===== src/rtl/fdiv_seq.sv =====
// fdiv_seq: iterative IEEE-754 single-precision divider (d = s / t).
// Radix-2 restoring division of the 24-bit mantissas produces 27 quotient
// bits. One round-to-nearest-even cycle follows. Denormal inputs and
// results are flushed to zero. Valid/ready handshakes are used on both
// the operand side and the result side.
module fdiv_seq #(
  parameter int QBITS = 27
) (
  input  logic        clk,
  input  logic        rstn,
  input  logic [31:0] s,
  input  logic [31:0] t,
  input  logic        in_valid,
  output logic        in_ready,
  output logic [31:0] d,
  output logic        overflow,
  output logic        underflow,
  output logic        out_valid,
  input  logic        out_ready
);

  typedef enum logic [1:0] {
    IDLE  = 2'd0,
    DIV   = 2'd1,
    ROUND = 2'd2,
    DONE  = 2'd3
  } state_t;

  state_t             state;
  logic               sign_r;
  logic [7:0]         es;
  logic [7:0]         et;
  logic [24:0]        rem;
  logic [23:0]        dvs;
  logic [QBITS-1:0]   q;
  logic [4:0]         cnt;

  // operand classification; exponent 0 means zero (denormals flushed)
  logic [7:0]  s_exp, t_exp;
  logic [22:0] s_man, t_man;
  logic        s_nan, t_nan, s_inf, t_inf, s_zero, t_zero;
  logic        special_hit;
  logic [31:0] special_d;
  logic        sign_in;

  assign s_exp   = s[30:23];
  assign t_exp   = t[30:23];
  assign s_man   = s[22:0];
  assign t_man   = t[22:0];
  assign s_nan   = (&s_exp) && (|s_man);
  assign t_nan   = (&t_exp) && (|t_man);
  assign s_inf   = (&s_exp) && !(|s_man);
  assign t_inf   = (&t_exp) && !(|t_man);
  assign s_zero  = (s_exp == 8'd0);
  assign t_zero  = (t_exp == 8'd0);
  assign sign_in = s[31] ^ t[31];

  // The idle state is the only one that can take operands
  assign in_ready = (state == IDLE);

  // Special-case result selection in priority order (NaN payloads are quietened)
  always_comb begin
    special_hit = 1'b1;
    special_d   = 32'd0;
    if (s_nan) begin
      special_d = {s[31], 8'hFF, 1'b1, s[21:0]};
    end else if (t_nan) begin
      special_d = {t[31], 8'hFF, 1'b1, t[21:0]};
    end else if ((s_inf && t_inf) || (s_zero && t_zero)) begin
      special_d = 32'h7FC00000;
    end else if (s_inf || t_zero) begin
      special_d = {sign_in, 8'hFF, 23'd0};
    end else if (s_zero || t_inf) begin
      special_d = {sign_in, 31'd0};
    end else begin
      special_hit = 1'b0;
    end
  end

  // One restoring step: subtract the divisor when it fits and emit the quotient bit
  logic        q_bit;
  logic [24:0] rem_sub;

  always_comb begin
    q_bit   = (rem >= {1'b0, dvs});
    rem_sub = q_bit ? (rem - {1'b0, dvs}) : rem;
  end

  // Normalise the quotient, round to nearest-even and classify the exponent
  logic [23:0] m;
  logic        g, st, up;
  logic [24:0] m_rnd;
  logic [9:0]  bias;
  logic [9:0]  e_raw;
  logic        e_over, e_under;
  logic [31:0] round_d;

  always_comb begin
    if (q[QBITS-1]) begin
      m    = q[QBITS-1:3];
      g    = q[2];
      st   = (|q[1:0]) | (rem != 25'd0);
      bias = 10'd127;
    end else begin
      m    = q[QBITS-2:2];
      g    = q[1];
      st   = q[0] | (rem != 25'd0);
      bias = 10'd126;
    end
    up      = g && (st || m[0]);
    m_rnd   = {1'b0, m} + {24'd0, up};
    e_raw   = {2'b00, es} - {2'b00, et} + bias + {9'd0, m_rnd[24]};
    e_over  = !e_raw[9] && (e_raw >= 10'd255);
    e_under = e_raw[9] || (e_raw == 10'd0);
    if (e_over) begin
      round_d = {sign_r, 8'hFF, 23'd0};
    end else if (e_under) begin
      round_d = {sign_r, 31'd0};
    end else begin
      round_d = {sign_r, e_raw[7:0], m_rnd[22:0]};
    end
  end

  // Control FSM with registered result and handshake outputs
  always_ff @(posedge clk or negedge rstn) begin
    if (!rstn) begin
      state     <= IDLE;
      sign_r    <= 1'b0;
      es        <= 8'd0;
      et        <= 8'd0;
      rem       <= 25'd0;
      dvs       <= 24'd0;
      q         <= '0;
      cnt       <= 5'd0;
      d         <= 32'd0;
      overflow  <= 1'b0;
      underflow <= 1'b0;
      out_valid <= 1'b0;
    end else begin
      case (state)
        IDLE: begin
          if (in_valid) begin
            sign_r <= sign_in;
            es     <= s_exp;
            et     <= t_exp;
            if (special_hit) begin
              d         <= special_d;
              overflow  <= 1'b0;
              underflow <= 1'b0;
              state     <= DONE;
            end else begin
              rem   <= {2'b01, s_man};
              dvs   <= {1'b1, t_man};
              q     <= '0;
              cnt   <= 5'd0;
              state <= DIV;
            end
          end
        end
        DIV: begin
          q   <= {q[QBITS-2:0], q_bit};
          rem <= rem_sub << 1;
          cnt <= cnt + 5'd1;
          if (cnt == 5'(QBITS - 1)) begin
            state <= ROUND;
          end
        end
        ROUND: begin
          d         <= round_d;
          overflow  <= e_over;
          underflow <= !e_over && e_under;
          state     <= DONE;
        end
        DONE: begin
          if (!out_valid) begin
            out_valid <= 1'b1;
          end else if (out_ready) begin
            out_valid <= 1'b0;
            state     <= IDLE;
          end
        end
        default: state <= IDLE;
      endcase
    end
  end

endmodule


===== config.mk =====
export PLATFORM = asap7
export DESIGN_NAME = fdiv_seq
export DESIGN_NICKNAME = d
export VERILOG_FILES = /design/src/rtl/fdiv_seq.sv
export SDC_FILE = /design/constraint.sdc
export NUM_CORES = 1
export LEC_CHECK = 0
export ABC_AREA = 1
export BUFFER_PORTS_ARGS = -buffer_cell BUFx2_ASAP7_75t_R
export CAP_MARGIN = 20
export CELL_PAD_IN_SITES_DETAIL_PLACEMENT = 0
export CELL_PAD_IN_SITES_GLOBAL_PLACEMENT = 2
export CORE_ASPECT_RATIO = 1.5
export CORE_MARGIN = 2.5
export CORE_UTILIZATION = 43
export CORNER = WC
export DETAILED_ROUTE_END_ITERATION = 10
export GPL_TIMING_DRIVEN = 0
export PLACE_DENSITY_LB_ADDON = 0.08
export REMOVE_ABC_BUFFERS = 1
export SETUP_SLACK_MARGIN = 15.0
export SLEW_MARGIN = 20
export SYNTH_ARGS = -nofsm -noshare
export SYNTH_HDL_FRONTEND = slang
export SYNTH_SLANG_ARGS = --single-unit

===== constraint.sdc =====
# times in ps, capacitances in fF
create_clock -name clk -period 1690 [get_ports clk]
set_input_delay 338 -clock clk [delete_from_list [all_inputs] [get_ports clk]]
set_output_delay 338 -clock clk [all_outputs]
set_load 0.5 [all_outputs]

# Yosys cells after proc, flatten, opt, wreduce, memory -nomap -nowiden
# Index checks and enable logic that the tools add are counted.
dict set report op_classes {
  n_addsub 6
  reduce_logical 35
  bitwise_logic 4
  eq_ne 10
  order_cmp 2
  n_mux 41
}
# operator count
set op_table {}
lappend op_table {{$mux 32} 7}
lappend op_table {{$pmux 32 s2} 1}
lappend op_table {{$mux 31} 2}
lappend op_table {{$mux 27} 2}
lappend op_table {{$pmux 27 s2} 1}
lappend op_table {{$mux 25} 2}
lappend op_table {{$pmux 25 s2} 1}
lappend op_table {{$mux 24} 2}
lappend op_table {{$reduce_or 23->1} 2}
lappend op_table {{$add 24x1->25} 1}
lappend op_table {{$ge 25x24->1} 1}
lappend op_table {{$reduce_bool 25->1} 1}
lappend op_table {{$sub 24x24->24} 1}
lappend op_table {{$logic_not 8->1} 2}
lappend op_table {{$reduce_and 8->1} 2}
lappend op_table {{$mux 1} 12}
lappend op_table {{$add 10x1->10} 1}
lappend op_table {{$add 10x10->10} 1}
lappend op_table {{$ge 10x8->1 const B} 1}
lappend op_table {{$logic_not 10->1} 1}
lappend op_table {{$mux 2} 5}
lappend op_table {{$mux 5} 2}
lappend op_table {{$ne 2x2->1 const B} 5}
lappend op_table {{$pmux 5 s2} 1}
lappend op_table {{20 further kinds} 41}
dict set report word_totals {
  output_inout_bits 36
  word_cells 110
  in_bits 68
  ff_bits 135
}

# Logic depth before layout (Yosys ltp)
# Gate-level depths: netlist of the first run.
dict set report logic_depth {
  ltp_word 12
  ltp_mapped 23
  mapped_depth_nobuf 21
}

# Worst setup path after synthesis of the first run
# OpenSTA, ideal clock, no wires.
dict set report synth_path {
  path_kind {register to register}
  start {register q[26]}
  end {register d[10]}
  t_required_ps 1653.5
  setup_time_ps 36.5
  arrival_ps 896.7
  slack_ps 756.7
  path_stages_with_launch 24
  n_path_buf 2
  period_less_slack_ps 933.3
  path_cell_list {DFFASRHQNx1 BUFx4f NAND2x1 OAI21x1 NOR2x1 NAND2x1 NOR2x1 NAND3x1 NOR2x1 AND5x1 FAx1 AND2x2 INVx1 AOI21x1 OAI21x1 NOR2x1 NAND2x2 NOR2x2 OAI21x1 NAND2x2 NOR2x2 BUFx12f NAND3x1 AOI21x1}
}
dict set report synth_between {
  elab_chain_len 10
  elab_cells_between_ends 17
  classes_between {add/sub: 3; order compare: 1; mux: 7; reduce/logical: 6}
}
# element line
set synth_rtl {}
lappend synth_rtl {{start, declared} 35} ;# logic [QBITS-1:0] q;
lappend synth_rtl {{start signal, assigned} 161} ;# q <= {q[QBITS-2:0], q_bit};
lappend synth_rtl {{branches (longest 8 deep; another with $add 24x1->25)} -}
lappend synth_rtl {{$mux 31 (*)} 115} ;# if (e_over) begin
lappend synth_rtl {{$pmux 32 s2 (*)} 140} ;# case (state)
lappend synth_rtl {{end signal, assigned} 147} ;# d <= special_d;
lappend synth_rtl {{end signal, assigned} 169} ;# d <= round_d;
lappend synth_rtl {{end, declared} 15} ;# output logic [31:0] d,
# Mark *: on every way between the ends.
# A chain may end at the register's enable or synchronous reset.

# Final worst setup path of the first run
dict set report layout_path {
  start {register q[26]}
  end {register d[12]}
}
# Same word-level chain as after synthesis.

==> flow_summary.ini, run 1 <==
[sta]
rsz0062_at_grt = no
fmax_mhz = 826
setup_viol = 0
drv_slew = 0
finalClockSkew_ps = 10.3
min_period_ps = 1210
final_hold_viol_count = 0
finalSetupTns_ps = 0
max_slew.worst_pin.slew_ps = 208
max_slew_margin = 0.349
period_share = 0.716

[global_route]
grt_max_degree = 58
grt.total_usage = 0.0817
grt.overflow.total = 0
grt_pass1_wl_mm = 5.97
grt_pass1_vias = 10792

[finish]
drive_above_1_share = 0.251
layout_common_cells = 206 x INVx1, 136 x AO21x1, 135 x DFFASRHQNx1, 135 x TIEHIx1, 125 x NOR2x1
mostFrequentLayoutCell = INVx1
num_antenna_cells = 0
synthToLayoutAreaGrowth_pct = 18.9
final_nets = 1595
stdcell_area_um2 = 187

[cts]
holdBufCountCts = 0
cts_root_buf = BUFx8
clk_latency_ps = 116
cts_tree = done
cts_buffers = 17
cts-resized-gates = 0
h-tree-depth = 4
clock_sinks = 135
clkTransAtPathRegs_ps = 19
post-cts-setup-buffer-count = 0
clockBufferDepth = 2

[worst_setup_path]
endpoint_kind = flip-flop
path_max_fanout = 7
path_class = flip-flop to flip-flop
cp-start-kind = flip-flop
crit_top_cell = NOR2x1
cp.required_ps = 1768
cp.arrival_ps = 1288
slowest_delay_ps = 153
slowest_stage = FAx1

[routing]
vias = 11311
detail_route.wl_per_cell_um = 2.31
drc_errors = 0
m2_length_mm = 1.35
drt-initial-drc-count = 176
routed_wirelength_mm = 3.95
m4WireLength_um = 277
drt_first_pass_iters = 4
via_per_inst = 6.63
dr_wl_m3_mm = 2.21
ant_nets = 0

[placed_design]
io_buffers = 103
globalplace.congestion = 0.548
hpwl_mm = 3.37
place_area_um2 = 180

[floorplanning]
die_y_um = 28.4
die_w_um = 20.6
die_area_um2 = 587
coreArea_um2 = 361
io_pins = 104
initial_core_util = 0.436
rows = 86

[yosys]
ys_seq_area_frac = 0.325
syn_avg_cell_area_um2 = 0.125
synth_cell_types = 39
syn_area_um2 = 158
synthCells = 1260
yosys_warnings = 1
ys_ff_latch = 135

[run]
drv_cap = 0

[pwr]
p_sw_frac = 0.452
p_comb_frac = 0.661
power_mw = 0.735
ir_drop_mv = 1.66
power_leakage_nw = 1900
powerDensity_nw_per_um2 = 3920
clkPwrFrac = 0.138
p_sw_mw = 0.332
internal_power_mw = 0.401
seqPwrFrac = 0.201

[run_status]
status = finished clean

[worst_hold_path]
min_path_type = flip-flop to flip-flop
-- layout make-up --
class / instances / area (µm²)
Timing Repair Buffer: 159 / 15.7
Clock buffer: 24 / 6.55
Clock inverter: 8 / 0.889
Fill cell: 2146 / 174
Tie cell: 135 / 5.90
Inverter: 216 / 9.64
Multi-Input combinational cell: 858 / 92.5
Tap cell: 172 / 5.02
Sequential cell: 135 / 51.2
-- logic make-up (layout without fill, tap and decap cells) --
| family | Yosys count | after routing | share of synthesized area |
|---|---|---|---|
| AOI/OAI and AO/OA | 391 | 391 | 0.273 |
| xor gates and xnor gates | 64 | 64 | 0.0653 |
| adders and majority gates | 8 | 8 | 0.00898 |
| buffers and inverters | 266 | 407 | 0.0876 |
| DFF | 135 | 135 | 0.325 |
| other | 1 | 135 | 0.000278 |
| and+or+nand+nor | 395 | 395 | 0.240 |
-- power by group through the flow --
stage	clock network, mW	logic (mW)	registers, mW
floorplan	0	0.403	0.144
global placement	0	0.471	0.149
detailed placement	0	0.489	0.149
CTS	0.103	0.490	0.148
global route	0.106	0.512	0.151
finish	0.102	0.486	0.148
-- final timing paths --
check	start	to	slack, ps	cells after the start
hold reg to reg	overflow	overflow	86	1
min in group asynchronous	rstn	rem[22]	223	1
max in group asynchronous	rstn	et[4]	1269	3
hold / removal	overflow	overflow	86	1
setup / recovery	q[26]	d[12]	480	25
setup reg to reg	q[26]	d[12]	480	25
-- Yosys cell counts --
cell | instances | share of area
INVx1 | 210 | 0.058
OAI21x1 | 75 | 0.056
FAx1 | 5 | 0.0065
AO21x1 | 136 | 0.076
AOI211x1 | 1 | 0.0011
OA211x2 | 1 | 0.00074
NOR2x1 | 125 | 0.069
BUFx3 | 7 | 0.0039
MAJx2 | 3 | 0.0025
OAI22x1 | 1 | 0.00093
OA21x2 | 31 | 0.020
XOR2x2 | 36 | 0.037
AND3x1 | 29 | 0.016
OR2x2 | 2 | 0.0011
TIEHIx1 | 1 | 0.00028
OR4x1 | 6 | 0.0039
BUFx12f | 2 | 0.0033
NAND2x1 | 89 | 0.049
AND5x1 | 3 | 0.0022
NAND2x2 | 5 | 0.0046
AND2x4 | 1 | 0.00093
OR3x1 | 8 | 0.0044
XNOR2x2 | 27 | 0.027
BUFx2 | 39 | 0.018
NOR2x2 | 3 | 0.0028
NOR3x1 | 3 | 0.0031
AOI221x1 | 2 | 0.0026
INVx3 | 1 | 0.00046
BUFx4f | 1 | 0.00074
NAND3x1 | 28 | 0.029
BUFx6f | 1 | 0.00093
AOI22x1 | 41 | 0.038
XOR2x1 | 1 | 0.0011
AND4x1 | 17 | 0.011
DFFASRHQNx1 | 135 | 0.32
AO22x1 | 28 | 0.023
AOI21x1 | 75 | 0.056
AND2x2 | 76 | 0.042
INVx2 | 5 | 0.0019
-- registers in the layout, indices dropped and copies added, names as in the netlist --
register   cells
state          2
d             32
overflow       1
underflow      1
out_valid      1
es             8
q             27
cnt            5
dvs           24
et             8
rem           25
sign_r         1
-- critical path, delay by kind of cell (launching register included) --
family / cells / cell delay, ps
fa+ha+maj: 1 / 153
flops: 1 / 130
buf+inv: 7 / 286
compound gates: 6 / 140
simple gates: 11 / 449
-- metrics by stage --
stage | hold WS, ps | std cells | setup slack, ps | util
5_1_grt | 89.4 | 1707 | 416 | 0.519
3_3_place_gp | 86.5 | 1619 | 145 | 0.475
3_5_place_dp | 86.7 | 1675 | 478 | 0.498
2_1_floorplan | 79.2 | 1344 | 354 | -
6_report | 86.0 | 1707 | 480 | 0.519
4_1_cts | 86.4 | 1707 | 470 | 0.519
-- per-layer routing --
layer  up-vias  GRT usage  part of all wire
M7           -          0                 0
M6           0          0                 0
M5           0     0.0212             0.030
M4          75     0.0228             0.070
M3         401      0.193              0.56
M2        6341      0.155              0.34
M1        4494          -                 -
Note: power is estimated with default switching activity, not from simulation.
==> inputs of run 2 (changes only) <==
- CORE_UTILIZATION: 43 -> 40
- clock period: 1690 -> 1133 ps (I/O delays scaled with it)
==> run 2 against run 1 <==
Net effect:
- sequential power rose by 49%
- cell count rose by 0.88%
- non-clock buffer count rose by 9
- combinational power rose by 50%
- clock power rose by 46%
- total power rose by 50%
- largest cell class unchanged
- core utilization fell by 3.3 points
==> flow_summary.ini, run 2 (same netlist as run 1, synthesis figures left out) <==
[run_status]
status = finished clean

[global_route]
grt.total_usage = 0.0784
grt_max_degree = 53
grt_pass1_wl_mm = 6.08
grt_pass1_vias = 10752
grt.overflow.total = 0

[worst_setup_path]
path_class = flip-flop to flip-flop
cp-start-kind = flip-flop
cp.required_ps = 1210
rr_worst_depth = 26
endpoint_kind = flip-flop
path_max_fanout = 7
cp.arrival_ps = 1148

[routing]
ant_nets = 0
drt-initial-drc-count = 153
vias = 11471
drt_first_pass_iters = 3
detail_route.wl_per_cell_um = 2.35
routed_wirelength_mm = 4.04
drc_errors = 0
via_per_inst = 6.66
dr_wl_m3_mm = 2.24
m2_length_mm = 1.40
m4WireLength_um = 255

[pwr]
powerDensity_nw_per_um2 = 5840
power_leakage_nw = 1910
ir_drop_mv = 2.65

[sta]
period_share = 0.945
min_period_ps = 1071
drv_slew = 0
finalClockSkew_ps = 11.2
finalSetupTns_ps = 0
fmax_mhz = 934
max_slew.worst_pin.slew_ps = 205
final_hold_viol_count = 0
setup_slack_ps = 62.3
setup_viol = 0
rsz0062_at_grt = no
max_slew_margin = 0.359
whs_ps = 91.7

[run]
drv_cap = 0

[finish]
stdcell_area_um2 = 188
largest_register_ffs = 32
largest-register = d
fillers = 2230
reg_top3 = d: 32 flops, q: 27 flops, rem: 25 flops
drive_above_1_share = 0.258
mostFrequentLayoutCell = INVx1
layout_common_cells = 206 x INVx1, 136 x AO21x1, 135 x DFFASRHQNx1, 135 x TIEHIx1, 122 x NOR2x1
synthToLayoutAreaGrowth_pct = 19.6
num_antenna_cells = 0
finalCoreUtilization = 0.485
final_nets = 1604

[placed_design]
io_buffers = 103
globalplace.congestion = 0.536
place_area_um2 = 180
hpwl_mm = 3.37
place_ws_ps = -90.0

[floorplanning]
die_w_um = 21.2
coreArea_um2 = 388
initial_core_util = 0.406
die_y_um = 29.3
rows = 89
io_pins = 104
die_area_um2 = 621

[cts]
clkTransAtPathRegs_ps = 19
h-tree-depth = 4
clk_latency_ps = 117
cts_root_buf = BUFx8
cts_buffers = 17
cts_tree = done
clockBufferDepth = 2
clock_sinks = 135

[worst_hold_path]
hold_path_depth = 1
min_path_type = flip-flop to flip-flop
==> run 2: cell count changes in the layout (fill, tap and decap cells not counted), sizes merged <==
cell,change
BUF,+6
INV,+3
==> run 2: critical path, cell delays in order (launching register included) <==
cell         delay [ps]
DFFASRHQNx1         105
BUFx3                51
BUFx4f               41
OAI21x1              35
NOR2x2               33
NAND2x2              34
NOR2x2               32
NAND3x1              46
NOR2x2               29
AND5x1               43
FAx1                 48
AND2x2               51
OAI21x1              35
AOI21x1              41
NAND2x2              27
NOR2x1               22
NAND2x1              21
NAND2x1              30
NOR2x1               27
AOI21x1              42
BUFx4f               48
BUFx6f               35
BUFx4f               36
BUFx4f               39
BUFx6f               34
NAND3x1              16
AOI21x1              18
==> run 2: metal layers <==
layer	track usage	vias to the layer above	share of wire
M7	0	-	0
M6	0	0	0
M5	0.0231	2	0.038
M4	0.0217	89	0.063
M3	0.182	400	0.55
M2	0.150	6467	0.35
M1	-	4513	-
==> run 2: final timing paths <==
kind	from	endpoint	slack, ps
max in group asynchronous	rstn	et[4]	881
worst max register to register	q[26]	d[2]	62
min in group asynchronous	rstn	dvs[15]	117
worst min-delay path	overflow	overflow	92
worst min register to register	overflow	overflow	92
worst max-delay path	q[26]	d[2]	62
==> run 2: report_power, final <==
| group | switching (mW) | internal [mW] |
|---|---|---|
| logic | 0.397 | 0.332 |
| registers | 0.0493 | 0.172 |
| clock network | 0.0563 | 0.0927 |
| total | 0.502 | 0.596 |
==> run 2: through the flow <==
step	cells	total power [mW]
after global routing	1722	1.15
after detailed placement	1681	0.956
final	1722	1.10
after global placement	1625	0.928
after CTS	1717	1.11
after floorplan	1344	0.815
==> run 2: layout make-up <==
cell class / count / area, µm² / area share
Sequential cell: 135 / 51.2 / 0.272
Tap cell: 178 / 5.19 / 0.0276
Multi-Input combinational cell: 858 / 92.7 / 0.492
Inverter: 216 / 9.64 / 0.0512
Tie cell: 135 / 5.90 / 0.0313
Clock inverter: 11 / 1.27 / 0.00673
Timing Repair Buffer: 168 / 16.4 / 0.0873
Clock buffer: 21 / 5.99 / 0.0318
==> run 2: repair_timing <==
action | 4_1_cts | 5_1_grt
pin swaps | 3 | 2
hold buffers | 0 | 0
gates resized for setup | 4 | 0
setup buffers | 4 | 5
setup endpoints to repair | 23 | 5
==> inputs of run 3 (changes only) <==
- ABC_AREA: 1 -> not set
- CORE_UTILIZATION: 40 -> 44
- clock period: 1133 -> 1375 ps (I/O delays scaled with it)
==> run 3 against run 2 <==
Net effect:
- final area shrank 8.1%
- combinational power shrank 24%
- largest power group unchanged
- total power shrank 20%
- critical endpoint is now d[11]
- critical path depth shrank 8
- core utilization grew 3.9 points
==> flow_summary.ini, run 3 <==
[run_status]
status = finished clean

[sta]
max_slew_margin = 0.247
setup_slack_ps = 201
max_slew.worst_pin.slew_ps = 241
rsz0062_at_grt = no
min_period_ps = 1174
drv_slew = 0
final_hold_viol_count = 0
setup_viol = 0
whs_ps = 82.5
period_share = 0.854
finalClockSkew_ps = 9.90
fmax_mhz = 852

[pwr]
p_sw_frac = 0.405
seqPwrFrac = 0.232
ir_drop_mv = 1.96
p_sw_mw = 0.356
powerDensity_nw_per_um2 = 5080
p_comb_frac = 0.632
power_mw = 0.880
internal_power_mw = 0.521
clkPwrFrac = 0.135
power_leakage_nw = 1770

[cts]
cts-resized-gates = 0
clkTransAtPathRegs_ps = 19
holdBufCountCts = 0
post-cts-setup-buffer-count = 0
cts_buffers = 17
cts_tree = done
cts_root_buf = BUFx8
clockBufferDepth = 2
clock_sinks = 135
clk_latency_ps = 115
h-tree-depth = 4

[worst_setup_path]
cp.required_ps = 1475
rrSetupSlack_ps = 201
path_max_fanout = 20
rr_worst_depth = 18
r2r-start = q[26]
cp-start-kind = flip-flop
cp.arrival_ps = 1274
path_class = flip-flop to flip-flop
r2r-end = d[11]
cp-startpoint = q[26]
endpoint_kind = flip-flop

[placed_design]
dp_cells = 1476
io_buffers = 103
place_ws_ps = 213
globalplace.congestion = 0.574
hpwl_mm = 3.17

[global_route]
grt_pass1_vias = 10104
grt_pass1_wl_mm = 5.87
grt.total_usage = 0.0852
grt.overflow.total = 0
grt_max_degree = 58

[yosys]
synthCells = 1117
syn_area_um2 = 148
netlist.area_leader.share = 0.345
synth_ff_type = DFFASRHQNx1
ys_ff_latch = 135
yosys_warnings = 1
yosysMostFrequentCell = DFFASRHQNx1
synthArstFlopShare = 1.00
ys_top_cells_by_count = 135 x DFFASRHQNx1, 121 x INVx1, 103 x AO21x1, 77 x BUFx2, 72 x NOR2x1
ys_seq_area_frac = 0.345
syn_avg_cell_area_um2 = 0.133
synth_cell_types = 42
yosysTopAreaCell = DFFASRHQNx1
synthTopCellsByArea = DFFASRHQNx1 35%, XNOR2x2 7.4%, AO21x1 6.1%, NOR2x1 4.2%, AND2x2 4.1%

[worst_hold_path]
holdCritStartpoint = sign_r
hold_end = sign_r
hold_path_depth = 1
min_path_type = flip-flop to flip-flop

[finish]
reg_top3 = d: 32 flops, q: 27 flops, rem: 25 flops
final_nets = 1404
largest_register_ffs = 32
num_antenna_cells = 0
drive_above_1_share = 0.334
largest-register = d
layout_common_cells = 135 x DFFASRHQNx1, 135 x TIEHIx1, 120 x INVx1
synthToLayoutAreaGrowth_pct = 16.7
finalNonFillerCells = 1508

[routing]
drt-initial-drc-count = 325
drc_errors = 0
ant_nets = 0
detail_route.wl_per_cell_um = 2.65
vias = 11393
routed_wirelength_mm = 3.99
via_per_inst = 7.56
drt_first_pass_iters = 4

[floorplanning]
coreArea_um2 = 330
die_w_um = 20.0
io_pins = 104
die_area_um2 = 549
initial_core_util = 0.449
die_y_um = 27.5
rows = 82

[run]
drv_cap = 0
==> run 3: changes by cell type in the layout (fill, tap and decap cells not counted), sizes merged, moves of 26 or more <==
cell   before  now
AO21      136  103
AO221       0   27
AO32        0   31
AOI21      75   31
AOI22      41    5
INV       226  132
NAND2      94   50
NAND3      28    2
NOR2      128   72
OA211       1   33
OAI21      75   18
OR3         8   38
XNOR2      27   69
XOR2       37   10
==> run 3: worst max-delay path by stage <==
stage / end / slack, ps / depth (start not counted)
after floorplan: d[11] / 80 / 15
after CTS: d[11] / 199 / 18
after global placement: d[11] / -161 / 15
after global routing: d[11] / 160 / 18
after detailed placement: d[11] / 213 / 18
final: d[11] / 201 / 18
==> run 3: kinds of logic after synthesis <==
kind of cell	synth area share
other	0.000295
adder cells (fa/ha/maj)	0.0184
buffers and inverters	0.0789
flip-flops	0.345
XOR/XNOR	0.0856
AND/OR/NAND/NOR	0.205
AO/OA/AOI/OAI	0.266
==> run 3: per-layer routing <==
layer / part of all wire / track usage / wire, µm / vias to the layer above
M7: 0 / 0 / 0 / -
M6: 0 / 0 / 0 / 0
M5: 0.032 / 0.0242 / 126 / 0
M4: 0.076 / 0.0222 / 305 / 84
M3: 0.54 / 0.193 / 2170 / 559
M2: 0.35 / 0.170 / 1390 / 6550
M1: - / - / - / 4200
==> run 3: cell type report <==
type                    instances  area, µm²
well taps                     164       4.78
multi-input cells             777       85.3
fillers                      1912        157
repair buffers                143       13.6
tie cells                     135       5.90
inverters                     122       5.37
clock inverters                10      0.831
flip-flops and latches        135       51.2
clock buffers                  22       6.04
==> run 3: metrics by stage <==
stage                util  setup TNS (ps)  area, µm²
CTS                 0.524               0        173
global route        0.524               0        173
floorplan               -               0        148
detailed placement  0.504               0        166
finish              0.524               0        173
global placement    0.485           -2965        160
==> run 3: worst max-delay path, stage by stage, from the launching register on <==
cell         delay (ps)
DFFASRHQNx1         134
BUFx6f               54
BUFx4f               37
BUFx6f               35
INVx2                39
BUFx10               57
AO21x1               40
OR5x1                91
AOI211x1             38
AND5x1               75
FAx1                 62
AND3x1               54
OA21x2               37
AND2x2               40
AO32x1               61
OA211x2              73
AO22x2               80
OA211x2              86
AO221x1              47
==> run 3: power by group through the flow <==
stage | Combinational (mW) | Clock [mW] | Sequential [mW]
after floorplan | 0.455 | 0 | 0.198
after global placement | 0.531 | 0 | 0.210
after detailed placement | 0.557 | 0 | 0.206
after CTS | 0.559 | 0.121 | 0.204
after global routing | 0.583 | 0.124 | 0.208
final | 0.556 | 0.119 | 0.204
